This run uses the IHP SG13G2 PDK with a modified .lib file. The gates' delay, capacitance and power values were changed, so the results differ from those of the original IHP SG13G2. The other PDK files (.lef, .gds, wire RC) are unchanged.

## src/rtl/fetch_stage.sv

```systemverilog
// Instruction-fetch stage: owns the PC, registers the instruction memory word into
// the IF/ID output register with a valid/ready handshake. Optional: FETCH_PERF_EN.
module fetch_stage #(
  parameter int PC_WIDTH    = 8,
  parameter int INSTR_WIDTH = 18,
  parameter logic [PC_WIDTH-1:0] RESET_PC = '0
) (
  input  logic                   clk,
  input  logic                   rst_n,
  input  logic                   fetch_en,
  output logic [PC_WIDTH-1:0]    imem_addr,
  input  logic [INSTR_WIDTH-1:0] imem_data,
  input  logic                   redirect_valid,
  input  logic [PC_WIDTH-1:0]    redirect_pc,
  output logic                   out_valid,
  input  logic                   out_ready,
  output logic [INSTR_WIDTH-1:0] out_instr,
  output logic [PC_WIDTH-1:0]    out_pc,
  output logic [PC_WIDTH-1:0]    out_pc_next
`ifdef FETCH_PERF_EN
  ,
  output logic [15:0]            perf_fetch_cnt,
  output logic [15:0]            perf_stall_cnt
`endif
);

  logic [PC_WIDTH-1:0]    pc_reg, pc_next;
  logic                   valid_reg, valid_next;
  logic [INSTR_WIDTH-1:0] instr_reg, instr_next;
  logic [PC_WIDTH-1:0]    opc_reg, opc_next;
  logic [PC_WIDTH-1:0]    opc_inc_reg, opc_inc_next;
  logic [PC_WIDTH-1:0]    pc_inc;
  logic                   load;
  logic                   do_fetch;

  assign pc_inc = pc_reg + 1'b1;
  assign load   = !valid_reg || out_ready;

  always_comb begin
    pc_next      = pc_reg;
    valid_next   = valid_reg;
    instr_next   = instr_reg;
    opc_next     = opc_reg;
    opc_inc_next = opc_inc_reg;
    do_fetch     = 1'b0;
    // A redirect flushes even while decode is stalling; the payload simply holds.
    if (redirect_valid) begin
      pc_next    = redirect_pc;
      valid_next = 1'b0;
    end else if (load && fetch_en) begin
      do_fetch     = 1'b1;
      instr_next   = imem_data;
      opc_next     = pc_reg;
      opc_inc_next = pc_inc;
      valid_next   = 1'b1;
      pc_next      = pc_inc;
    end else if (load) begin
      valid_next = 1'b0;
    end
  end

  always_ff @(posedge clk) begin
    if (!rst_n) begin
      pc_reg      <= RESET_PC;
      valid_reg   <= 1'b0;
      instr_reg   <= '0;
      opc_reg     <= '0;
      opc_inc_reg <= '0;
    end else begin
      pc_reg      <= pc_next;
      valid_reg   <= valid_next;
      instr_reg   <= instr_next;
      opc_reg     <= opc_next;
      opc_inc_reg <= opc_inc_next;
    end
  end

  assign imem_addr   = pc_reg;
  assign out_valid   = valid_reg;
  assign out_instr   = instr_reg;
  assign out_pc      = opc_reg;
  assign out_pc_next = opc_inc_reg;

`ifdef FETCH_PERF_EN
  logic [15:0] fetch_cnt_reg, stall_cnt_reg;
  logic        stall_cycle;

  assign stall_cycle = valid_reg && !out_ready && !redirect_valid;

  // Both counters saturate rather than wrap.
  always_ff @(posedge clk) begin
    if (!rst_n) begin
      fetch_cnt_reg <= '0;
      stall_cnt_reg <= '0;
    end else begin
      if (do_fetch && (fetch_cnt_reg != 16'hFFFF))
        fetch_cnt_reg <= fetch_cnt_reg + 16'd1;
      if (stall_cycle && (stall_cnt_reg != 16'hFFFF))
        stall_cnt_reg <= stall_cnt_reg + 16'd1;
    end
  end

  assign perf_fetch_cnt = fetch_cnt_reg;
  assign perf_stall_cnt = stall_cnt_reg;
`else
  logic unused_fetch;
  assign unused_fetch = do_fetch;
`endif

endmodule

```

## config.mk

```make
export PLATFORM = ihp-sg13g2
export DESIGN_NAME = fetch_stage
export DESIGN_NICKNAME = d
export VERILOG_FILES = /design/src/rtl/fetch_stage.sv
export SDC_FILE = /design/constraint.sdc
export NUM_CORES = 1
export LEC_CHECK = 0
export ABC_AREA = 1
export BUFFER_PORTS_ARGS = -buffer_cell sg13g2_buf_2
export CAP_MARGIN = 20
export CORE_AREA = 20 20 102 105
export DETAILED_ROUTE_END_ITERATION = 12
export DIE_AREA = 0 0 122 125
export LIB_FILES = /design/modified/sg13g2_stdcell_typ_1p20V_25C.lib
export PLACE_DENSITY_LB_ADDON = 0.3
export SYNTH_ARGS = -nofsm -noshare
export SYNTH_HDL_FRONTEND = slang
export SYNTH_SLANG_ARGS = --single-unit
export TNS_END_PERCENT = 5
```

## constraint.sdc

```tcl
create_clock -name clk -period 2 [get_ports clk]
set_input_delay 0.1 -clock clk [delete_from_list [all_inputs] [get_ports clk]]
set_output_delay 0.1 -clock clk [all_outputs]
set_load 0.005 [all_outputs]
```

## ihp-sg13g2_excerpts/config.mk

```make
# From ihp-sg13g2/config.mk (excerpt)
# The design's config.mk overrides what is set with ?=.
export DONT_USE_CELLS += \
sg13g2_lgcp_1 \
sg13g2_sighold \
sg13g2_slgcp_1 \
sg13g2_dfrbp_2
export IO_PLACER_V ?= Metal2
export IO_PLACER_H ?= Metal3
export MIN_ROUTING_LAYER    ?= Metal2
export MAX_ROUTING_LAYER    ?= Metal5
```

## ihp-sg13g2_excerpts/tech.lef

```lef
# From ihp-sg13g2/lef/sg13g2_tech.lef (excerpt)
LAYER Metal1
  TYPE ROUTING ;
  DIRECTION HORIZONTAL ;
  PITCH 0.42 ;
  WIDTH 0.16 ;
END Metal1
LAYER Metal2
  TYPE ROUTING ;
  DIRECTION VERTICAL ;
  PITCH 0.48 ;
  WIDTH 0.20 ;
END Metal2
LAYER Metal3
  TYPE ROUTING ;
  DIRECTION HORIZONTAL ;
  PITCH 0.42 ;
  WIDTH 0.20 ;
END Metal3
LAYER Metal4
  TYPE ROUTING ;
  DIRECTION VERTICAL ;
  PITCH 0.48 ;
  WIDTH 0.20 ;
END Metal4
LAYER Metal5
  TYPE ROUTING ;
  DIRECTION HORIZONTAL ;
  PITCH 0.42 ;
  WIDTH 0.20 ;
END Metal5
# From ihp-sg13g2/lef/sg13g2_stdcell.lef (excerpt)
SITE CoreSite
  CLASS CORE ;
  SIZE 0.48 BY 3.78 ;
END CoreSite
```

## ihp-sg13g2_excerpts/setRC.tcl

```tcl
# From ihp-sg13g2/setRC.tcl (excerpt)
# Resistance in kohm and capacitance in pF, per um of wire. Final timing uses extracted values instead.
set_layer_rc -layer Metal2 -resistance 2.53519E-03 -capacitance 1.69121E-04
set_layer_rc -layer Metal3 -resistance 1.54329E-03 -capacitance 1.82832E-04
set_layer_rc -layer Metal4 -resistance 6.31424E-04 -capacitance 1.66454E-04
set_layer_rc -layer Metal5 -resistance 6.84051E-04 -capacitance 8.57431E-05
set_wire_rc -signal -resistance 2.07259E-03 -capacitance 1.73072E-04
set_wire_rc -clock -resistance 2.48603E-03 -capacitance 1.44812E-04
```

## ihp-sg13g2_excerpts/modified/cells.lib

```liberty
/* Modified .lib (not the original IHP SG13G2 values) */
/* Excerpt of the modified library that the flow read. Cells: for some kinds of gate, the type with
   the most instances after synthesis. Some cells of the worst setup path after synthesis are
   included. Some of that path's arcs have their delay table, with only the index points near the
   path's slews and loads. Of an arc's conditions, only those that set its delay on the path are
   kept. The other tables are samples, cut to their first index points. Everything else is left out.
   */
/* /design/modified/sg13g2_stdcell_typ_1p20V_25C.lib (modified) */
library (sg13g2_stdcell_typ_1p20V_25C) {
  delay_model : table_lookup;
  capacitive_load_unit (1,pf);
  leakage_power_unit : "1pW";
  time_unit : "1ns";
  voltage_unit : "1V";
  nom_voltage : 1.2;
  power_lut_template (POWER_7x7ds1) {
    variable_1 : input_transition_time;
    variable_2 : total_output_net_capacitance;
  }
  lu_table_template (TIMING_DELAY_7x7ds1) {
    variable_1 : input_net_transition;
    variable_2 : total_output_net_capacitance;
  }
  power_lut_template (passive_POWER_7x1ds1) {
    variable_1 : input_transition_time;
  }
  cell (sg13g2_a21oi_1) {
    area : 9.072;
    cell_leakage_power : 137.372;
    pin (Y) {
      direction : "output";
      function : "!((A1*A2)+B1)";
      timing () {
        related_pin : "A1";
        timing_sense : negative_unate;
        timing_type : combinational;
        cell_rise (TIMING_DELAY_7x7ds1) {
          index_1 ("0.0186, 0.0966, 0.174");
          index_2 ("0.001, 0.0234");
          values ( \
            "0.0534776, 0.203721", \
            "0.0828185, 0.240725", \
            "0.0988797, 0.271835" \
          );
        }
      }
      internal_power () {
        related_pin : "B1";
        rise_power (POWER_7x7ds1) {
          index_1 ("0.0186, 0.0966");
          index_2 ("0.001, 0.0234, 0.039");
          values ( \
            "0.00200635, 0.00240666, 0.00236973", \
            "0.00195317, 0.00218401, 0.00222698" \
          );
        }
      }
    }
    pin (A1) {
      direction : "input";
      capacitance : 0.00385782;
    }
    pin (A2) {
      direction : "input";
      capacitance : 0.00390335;
    }
    pin (B1) {
      direction : "input";
      capacitance : 0.00368421;
    }
  }
  cell (sg13g2_and3_1) {
    area : 12.7008;
    cell_leakage_power : 117.33;
    pin (X) {
      direction : "output";
      function : "(A*B*C)";
      timing () {
        related_pin : "A";
        timing_sense : positive_unate;
        timing_type : combinational;
        cell_rise (TIMING_DELAY_7x7ds1) {
          index_1 ("0.0186, 0.0966");
          index_2 ("0.001, 0.0234");
          values ( \
            "0.0961934, 0.177094", \
            "0.130219, 0.211665" \
          );
        }
      }
    }
    pin (A) {
      direction : "input";
      capacitance : 0.00256108;
    }
    pin (B) {
      direction : "input";
      capacitance : 0.00253955;
    }
    pin (C) {
      direction : "input";
      capacitance : 0.0025477;
    }
  }
  cell (sg13g2_buf_1) {
    area : 7.2576;
    cell_leakage_power : 131.277;
    pin (X) {
      direction : "output";
      function : "A";
      timing () {
        related_pin : "A";
        timing_sense : positive_unate;
        timing_type : combinational;
        cell_rise (TIMING_DELAY_7x7ds1) {
          index_1 ("0.0186, 0.0966, 0.174");
          index_2 ("0.001, 0.0234");
          values ( \
            "0.0631201, 0.14645", \
            "0.105377, 0.18952", \
            "0.131811, 0.216889" \
          );
        }
      }
    }
    pin (A) {
      direction : "input";
      capacitance : 0.00255763;
    }
  }
  cell (sg13g2_dfrbpq_1) {
    area : 48.9888;
    cell_leakage_power : 408.413;
    pin (Q) {
      direction : "output";
      function : "IQ";
      timing () {
        related_pin : "CLK";
        timing_sense : non_unate;
        timing_type : rising_edge;
        cell_rise (TIMING_DELAY_7x7ds1) {
          index_1 ("0.0186, 0.0966, 0.174");
          index_2 ("0.0234, 0.039");
          values ( \
            "0.234849, 0.280764", \
            "0.275284, 0.321322", \
            "0.302365, 0.348391" \
          );
        }
      }
    }
    pin (CLK) {
      direction : "input";
      capacitance : 0.00252041;
      internal_power () {
        rise_power (passive_POWER_7x1ds1) {
          index_1 ("0.0186, 0.0966, 0.174");
          values ( \
            "0.00839557, 0.00810198, 0.00812204" \
          );
        }
      }
    }
    pin (D) {
      direction : "input";
      capacitance : 0.00129185;
    }
    pin (RESET_B) {
      direction : "input";
      capacitance : 0.00462886;
    }
    ff (IQ,IQN) {
      clear : "RESET_B'";
      clocked_on : "CLK";
      next_state : "D";
    }
  }
  cell (sg13g2_inv_1) {
    area : 5.4432;
    cell_leakage_power : 83.1642;
    pin (Y) {
      direction : "output";
      function : "!(A)";
      timing () {
        related_pin : "A";
        timing_sense : negative_unate;
        timing_type : combinational;
        cell_rise (TIMING_DELAY_7x7ds1) {
          index_1 ("0.0186, 0.0966");
          index_2 ("0.001, 0.0234");
          values ( \
            "0.0287906, 0.118856", \
            "0.0557668, 0.178331" \
          );
        }
      }
    }
    pin (A) {
      direction : "input";
      capacitance : 0.00349829;
    }
  }
  cell (sg13g2_nand2_1) {
    area : 7.2576;
    cell_leakage_power : 98.3072;
    pin (Y) {
      direction : "output";
      function : "!(A*B)";
    }
    pin (A) {
      direction : "input";
      capacitance : 0.0024819;
    }
    pin (B) {
      direction : "input";
      capacitance : 0.00256118;
    }
  }
  cell (sg13g2_nand2_2) {
    area : 10.8864;
    pin (Y) {
      direction : "output";
      function : "!(A*B)";
      timing () {
        related_pin : "B";
        timing_sense : negative_unate;
        timing_type : combinational;
        cell_fall (TIMING_DELAY_7x7ds1) {
          index_1 ("0.0966, 0.174");
          index_2 ("0.001, 0.0468");
          values ( \
            "0.083739, 0.248423", \
            "0.10326, 0.294486" \
          );
        }
      }
    }
    pin (A) {
      direction : "input";
      capacitance : 0.00480879;
    }
    pin (B) {
      direction : "input";
      capacitance : 0.00491329;
    }
  }
  cell (sg13g2_nor2_1) {
    area : 7.2576;
    cell_leakage_power : 108.63;
    pin (Y) {
      direction : "output";
      function : "!(A+B)";
      internal_power () {
        related_pin : "B";
        rise_power (POWER_7x7ds1) {
          index_1 ("0.0186, 0.0966");
          index_2 ("0.001, 0.0234");
          values ( \
            "0.00156733, 0.00186049", \
            "0.0015088, 0.00168276" \
          );
        }
      }
    }
    pin (A) {
      direction : "input";
      capacitance : 0.00380085;
    }
    pin (B) {
      direction : "input";
      capacitance : 0.00364882;
    }
  }
  cell (sg13g2_nor2b_1) {
    area : 9.072;
    pin (Y) {
      direction : "output";
      function : "!(A+!B_N)";
      timing () {
        related_pin : "A";
        timing_sense : negative_unate;
        timing_type : combinational;
        cell_fall (TIMING_DELAY_7x7ds1) {
          index_1 ("0.0186, 0.0966");
          index_2 ("0.001, 0.0234");
          values ( \
            "0.0194598, 0.0656041", \
            "0.0383405, 0.106611" \
          );
        }
      }
    }
    pin (A) {
      direction : "input";
      capacitance : 0.00365435;
    }
    pin (B_N) {
      direction : "input";
      capacitance : 0.00283241;
    }
  }
  cell (sg13g2_nor3_1) {
    area : 9.072;
    pin (Y) {
      direction : "output";
      function : "!(A+B+C)";
      timing () {
        related_pin : "C";
        timing_sense : negative_unate;
        timing_type : combinational;
        cell_rise (TIMING_DELAY_7x7ds1) {
          index_1 ("0.0186, 0.0966");
          index_2 ("0.001, 0.0234");
          values ( \
            "0.0489233, 0.227754", \
            "0.0711359, 0.253935" \
          );
        }
      }
    }
    pin (A) {
      direction : "input";
      capacitance : 0.00376372;
    }
    pin (B) {
      direction : "input";
      capacitance : 0.00377783;
    }
    pin (C) {
      direction : "input";
      capacitance : 0.00362345;
    }
  }
  cell (sg13g2_o21ai_1) {
    area : 9.072;
    cell_leakage_power : 108.91;
    pin (Y) {
      direction : "output";
      function : "!((A1+A2)*B1)";
      timing () {
        related_pin : "A1";
        timing_sense : negative_unate;
        timing_type : combinational;
        cell_rise (TIMING_DELAY_7x7ds1) {
          index_1 ("0.0186, 0.0966, 0.174");
          index_2 ("0.001, 0.0234");
          values ( \
            "0.0848887, 0.284006", \
            "0.121092, 0.325161", \
            "0.144633, 0.360382" \
          );
        }
      }
    }
    pin (A1) {
      direction : "input";
      capacitance : 0.00293325;
    }
    pin (A2) {
      direction : "input";
      capacitance : 0.00290632;
    }
    pin (B1) {
      direction : "input";
      capacitance : 0.00279238;
    }
  }
  cell (sg13g2_tiehi) {
    area : 7.2576;
    cell_leakage_power : 73.7439;
    pin (L_HI) {
      direction : "output";
      function : "1";
    }
  }
  cell (sg13g2_xnor2_1) {
    area : 14.5152;
    cell_leakage_power : 241.511;
    pin (Y) {
      direction : "output";
      function : "!(A^B)";
      timing () {
        related_pin : "B";
        timing_sense : positive_unate;
        timing_type : combinational;
        when : "A";
        cell_rise (TIMING_DELAY_7x7ds1) {
          index_1 ("0.0966, 0.174");
          index_2 ("0.001, 0.0234");
          values ( \
            "0.100331, 0.168662", \
            "0.121679, 0.190904" \
          );
        }
      }
    }
    pin (A) {
      direction : "input";
      capacitance : 0.00500339;
    }
    pin (B) {
      direction : "input";
      capacitance : 0.0045286;
    }
  }
}
```

(results with the modified .lib)
After elaboration in Yosys (flattened, before gate mapping):

Cells that the tools add are included.

* add/subtract/negate cells: 1
* mux-type cells: 4
* bitwise gates (word level): 2
* reduce and logical (&&, ||, !) cells: 7

Operator list (number)
* two-way mux 8 bit: 2
* adder 8 x 1 -> 8 bit (second input constant): 1
* nonzero test 2 bit: 2
* two-way mux 1 bit: 2
* inverter 1 bit: 2
* AND reduction 2 bit: 1
* OR reduction 2 bit: 1
* logical AND 1 bit: 1
* zero test 1 bit: 1
* logical OR 1 bit: 1

* flip-flop bits (word level): 43
* input bits: 31

Depth between registers and ports, before layout:

* depth after elaboration: 5
* mapped depth: 8
* mapped depth without buffers: 8

Worst setup path before layout:

Ideal clock, no wire load.

* kind: register -> register
* start point: register pc_reg[1] (netlist: imem_addr[1])
* end point: register pc_reg[7] (netlist: imem_addr[7])
* library setup time: 123 ps
* data arrival time: 989 ps
* required time: 1877 ps
* setup slack: 887 ps
* stages on the path, launching flop included: 9
* path buffers: 0
* path through: dfrbpq_1 -> nand2_2 -> nor3_2 -> nand2_2 -> nor3_1 -> xnor2_1 -> nor2b_1 -> nor2b_1 -> nor2b_1

* word-level cells in the longest chain between the ends: 3

Ends and longest elaborated chain
* from (decl): RTL line 27 `logic [PC_WIDTH-1:0] pc_reg, pc_next;`
* from (signal assigned): RTL line 70 `pc_reg <= pc_next;`
* adder 8 x 1 -> 8 bit: RTL line 36 `assign pc_inc = pc_reg + 1'b1;`
* two-way mux 8 bit: RTL line 50 `end else if (load && fetch_en) begin`
* two-way mux 8 bit: RTL line 47 `if (redirect_valid) begin`

No other way between the ends. The select of a mux whose other input is x is not followed.
A chain may end at the register's enable or synchronous reset.

Final worst setup path:

* start point: input port rst_n
* end point: register valid_reg (netlist: out_valid)

* word-level cells in the longest chain between the ends: 2

Ends and longest elaborated chain
* from (decl): RTL line 9 `input logic rst_n,`
* inverter 1 bit (no source line)
* OR reduction 2 bit (no source line)
* to (signal assigned): RTL line 71 `valid_reg <= valid_next;`
* to (decl): RTL line 28 `logic valid_reg, valid_next;`

No other way between the ends.

The excerpt's cells in the synthesized netlist:

Instances and area
* nor2_1: number 62, total area 450.0 sq um
* dfrbpq_1: number 43, total area 2106.5 sq um
* nor3_1: number 28, total area 254.0 sq um
* a21oi_1: number 12, total area 108.9 sq um
* nor2b_1: number 12, total area 108.9 sq um
* inv_1: number 12, total area 65.3 sq um
* buf_1: number 9, total area 65.3 sq um
* nand2_1: number 4, total area 29.0 sq um
* o21ai_1: number 3, total area 27.2 sq um
* xnor2_1: number 2, total area 29.0 sq um
* nand2_2: number 2, total area 21.8 sq um
* and3_1: number 1, total area 12.7 sq um
* tiehi: number 1, total area 7.3 sq um
* other types (6): number 15, total area 181.3 sq um
* all cells: number 206, total area 3467.1 sq um

Worst setup path after synthesis, arc by arc:

Ideal clock, no wire load.

* kind: register -> register
* launch clock arrival: 0.0000 ns

Arc by arc
* dfrbpq_1: arc CLK -> Q, transitions rise -> rise, input transition 0.0000 ns, load 0.0236 pF, arc delay 0.2257 ns
* nand2_2: arc B -> Y, transitions rise -> fall, input transition 0.1101 ns, load 0.0120 pF, arc delay 0.1278 ns
* nor3_2: arc C -> Y, transitions fall -> rise, input transition 0.0906 ns, load 0.0189 pF, arc delay 0.1343 ns
* nand2_2: arc A -> Y, transitions rise -> fall, input transition 0.1421 ns, load 0.0108 pF, arc delay 0.1234 ns
* nor3_1: arc C -> Y, transitions fall -> rise, input transition 0.0938 ns, load 0.0083 pF, arc delay 0.1298 ns
* xnor2_1: arc B -> Y, transitions rise -> rise, input transition 0.1331 ns, load 0.0038 pF, arc delay 0.1188 ns
* nor2b_1: arc A -> Y, transitions rise -> fall, input transition 0.0796 ns, load 0.0071 pF, arc delay 0.0516 ns
* nor2b_1: arc A -> Y, transitions fall -> rise, input transition 0.0362 ns, load 0.0038 pF, arc delay 0.0508 ns
* nor2b_1: arc A -> Y, transitions rise -> fall, input transition 0.0472 ns, load 0.0013 pF, arc delay 0.0271 ns

* data arrival time: 0.9893 ns
* required time: 1.8766 ns
* setup slack: 0.8873 ns

(results with the modified .lib)
==> results_dict.tcl <==
set metrics [dict create \
    status "complete, no violations" \
    critPathLaunchType "input port" \
    critPathMostFrequentCell "dlygate4sd3_1" \
    yosys.cell_count.top_type "nor2_1" \
    die_x_um 122 \
    synth_area_leader_cell "dfrbpq_1" \
    whs_ns 0.0268 \
    dr_total_vias 1713 \
    nNetsFinal 390 \
    max_slew_margin_pct 85.4 \
    wl_per_cell_um 21.4 \
    grt_usage_pct 7.14 \
    grt_busiest_layer "Metal2" \
    cp_slowest_cell "dlygate4sd3_1" \
    num_rows 21 \
    multi_input_area_um2 1200 \
    clkTransAtPathRegs_ns 0.05 \
    postSynthAreaPerCell_um2 16.8 \
    power.density_nw_per_um2 291 \
    grt_use_metal3_pct 10.6 \
    die_h_um 125 \
    vdd_drop_max_uv 1740 \
    grtUsagemetal2_pct 18.7 \
    synthTopCellsByArea "dfrbpq_1 (61%), nor2_1 (13%), nor3_1 (7.3%)" \
    fill_cells 316 \
    numPortBuffers 73 \
    max_freq_mhz 663 \
    ys_seq_elements 43 \
    min_period_over_period_pct 75.4 \
    crit_path_end_kind "register" \
    grt_max_degree 9 \
    tns_ns 0 \
    synthTopCellsByCount "nor2_1 (62), dfrbpq_1 (43), nor3_1 (28)" \
    syn_to_final_growth_pct 43.5 \
    rsz0062_at_grt "no" \
    path_max_fanout 8 \
    report.final.slew_viol_count 0 \
    n_tap_cell 0 \
    use_metal4_pct 0 \
    cts-root-buf "buf_4" \
    drc_errors 0 \
    grt_pass1_wl_mm 11.7 \
    clock_latency_ns 0.31 \
    drv_fanout 0 \
    synth_cell_types 19 \
    top_level_ports 74 \
    syn-instance-count 206 \
    syn_area_um2 3470 \
    crit_family "buffers and inverters" \
    synth_top_area_share_pct 60.8 \
    slowest_delay_ns 0.49 \
    finalHoldViolCount 0 \
    total_leakage_power_nw 140 \
    cts_buffers 9 \
    layout_min_cycle_time_ns 1.51 \
    viasPerCell 4.73 \
    ys_seq_area_share_pct 60.8 \
    cts_buffer_depth 2 \
    coreArea_um2 6480 \
    antenna_found_initial 0 \
    h-tree-depth 3 \
    clock-sinks 43 \
    criticalPathCategory "input port to register" \
    hp-class "input port to register" \
    finalSetupViolCount 0 \
    antenna-diode-count 0 \
    drive_gt1_share_pct 24.3 \
    cts_setup_buffers 0 \
    die-area_um2 15300 \
    worst_slew_pin_slew_ns 0.367 \
    grt_pass1_vias 1762 \
    grt_overflow 0 \
    synth_warnings 1 \
    ys.flop_type "dfrbpq_1" \
    worstPathArrival_ns 1.69 \
    totalWireLength_mm 7.74 \
    cts_tree "built" \
    skew_ns 0.00579 \
    required_ns 2.18 \
    drt.antenna.violating_nets 0 \
    max-cap-violations 0 \
    seq_area_um2 2110 \
    crit_buf_inv 5 \
    start_util_pct 53.5 \
    hpwl_mm 6.12 \
    place_congestion 0.507 \
    crit_chain "dlygate4sd3_1 > buf_2 > inv_1 > buf_1 > nor3_1 > dlygate4sd3_1" \
    first_pass_iters 4 \
    drt_iter0_markers 66 \
]
[where the power goes]
part	internal, mW	total, mW	switching, mW
registers	0.923	0.946	0.0226
logic	0.0728	0.163	0.0900
clock network	0.157	0.338	0.181
[metal layers]
| metal | routed length (µm) | vias to the layer above |
|---|---|---|
| Metal1 | - | 976 |
| Metal2 | 4530 | 727 |
| Metal3 | 3150 | 10 |
| Metal4 | 63 | 0 |
| Metal5 | 0 | - |
[final timing paths]
path / cells past startpoint / start / slack [ns] / to
setup / recovery: 6 / rst_n / 0.49 / out_valid
hold reg to reg: 2 / out_instr[13] / 0.33 / out_instr[13]
hold / removal: 3 / imem_data[16] / 0.03 / out_instr[16]
setup reg to reg: 6 / out_valid / 0.63 / out_instr[16]
[cell families (layout without fill, tap and decap cells)]
| logic type | count (synthesis) | after routing | share of synthesized area, % |
|---|---|---|---|
| compound gates | 23 | 23 | 6.75 |
| xor+xnor | 2 | 2 | 0.837 |
| buf+inv | 24 | 138 | 4.50 |
| flops | 43 | 43 | 60.8 |
| other cells | 1 | 43 | 0.209 |
| simple gates | 113 | 113 | 27.0 |
[state kept, by name (all words and copies together) (netlist names)]
signal / count
out_instr: 18
out_valid: 1
out_pc_next: 8
imem_addr: 8
out_pc: 8
[stage by stage]
step / util [%] / instance area, µm² / total power [mW] / worst slack (ns) / std cells
final: 76.8 / 4980 / 1.45 / 0.491 / 362
after global routing: 76.8 / 4980 / 1.51 / 0.414 / 362
after CTS: 76.8 / 4980 / 1.46 / 0.497 / 362
after detailed placement: 69.2 / 4480 / 1.10 / 0.629 / 328
after global placement: 69.2 / 4480 / 1.10 / 0.723 / 328
after floorplan: - / 3770 / 1.03 / 0.887 / 248
[worst register-to-register path, stage by stage, from the launching register on]
cell      delay, ns
dfrbpq_1       0.20
nor2b_1        0.09
nor3_2         0.20
buf_1          0.28
buf_1          0.28
nor2_1         0.07
nor3_1         0.10
[layout make-up]
class                      instances  area share (%)
clock buffer                      14            3.36
inverter                          13            1.46
multi-input combinational        138            24.1
sequential                        43            42.3
tie                               43            6.27
timing repair buffer             111            22.5
[repair_timing]
action	in CTS	in global routing
hold buffers	20	0
endpoints found under the hold margin	20	0
gates resized for setup	0	0
[layout by cell type, fill, tap and decap left out, drive strengths merged]
master         n
a21oi         12
o21ai          3
a221oi         3
dfrbpq        43
dlygate4sd3   20
buf          105
inv           13
tiehi         43
nand2          6
a22oi          5
and3           1
xnor2          2
nor2b         12
nand3          1
nor3          31
nor2          62
(Power assumes the default switching activity.)
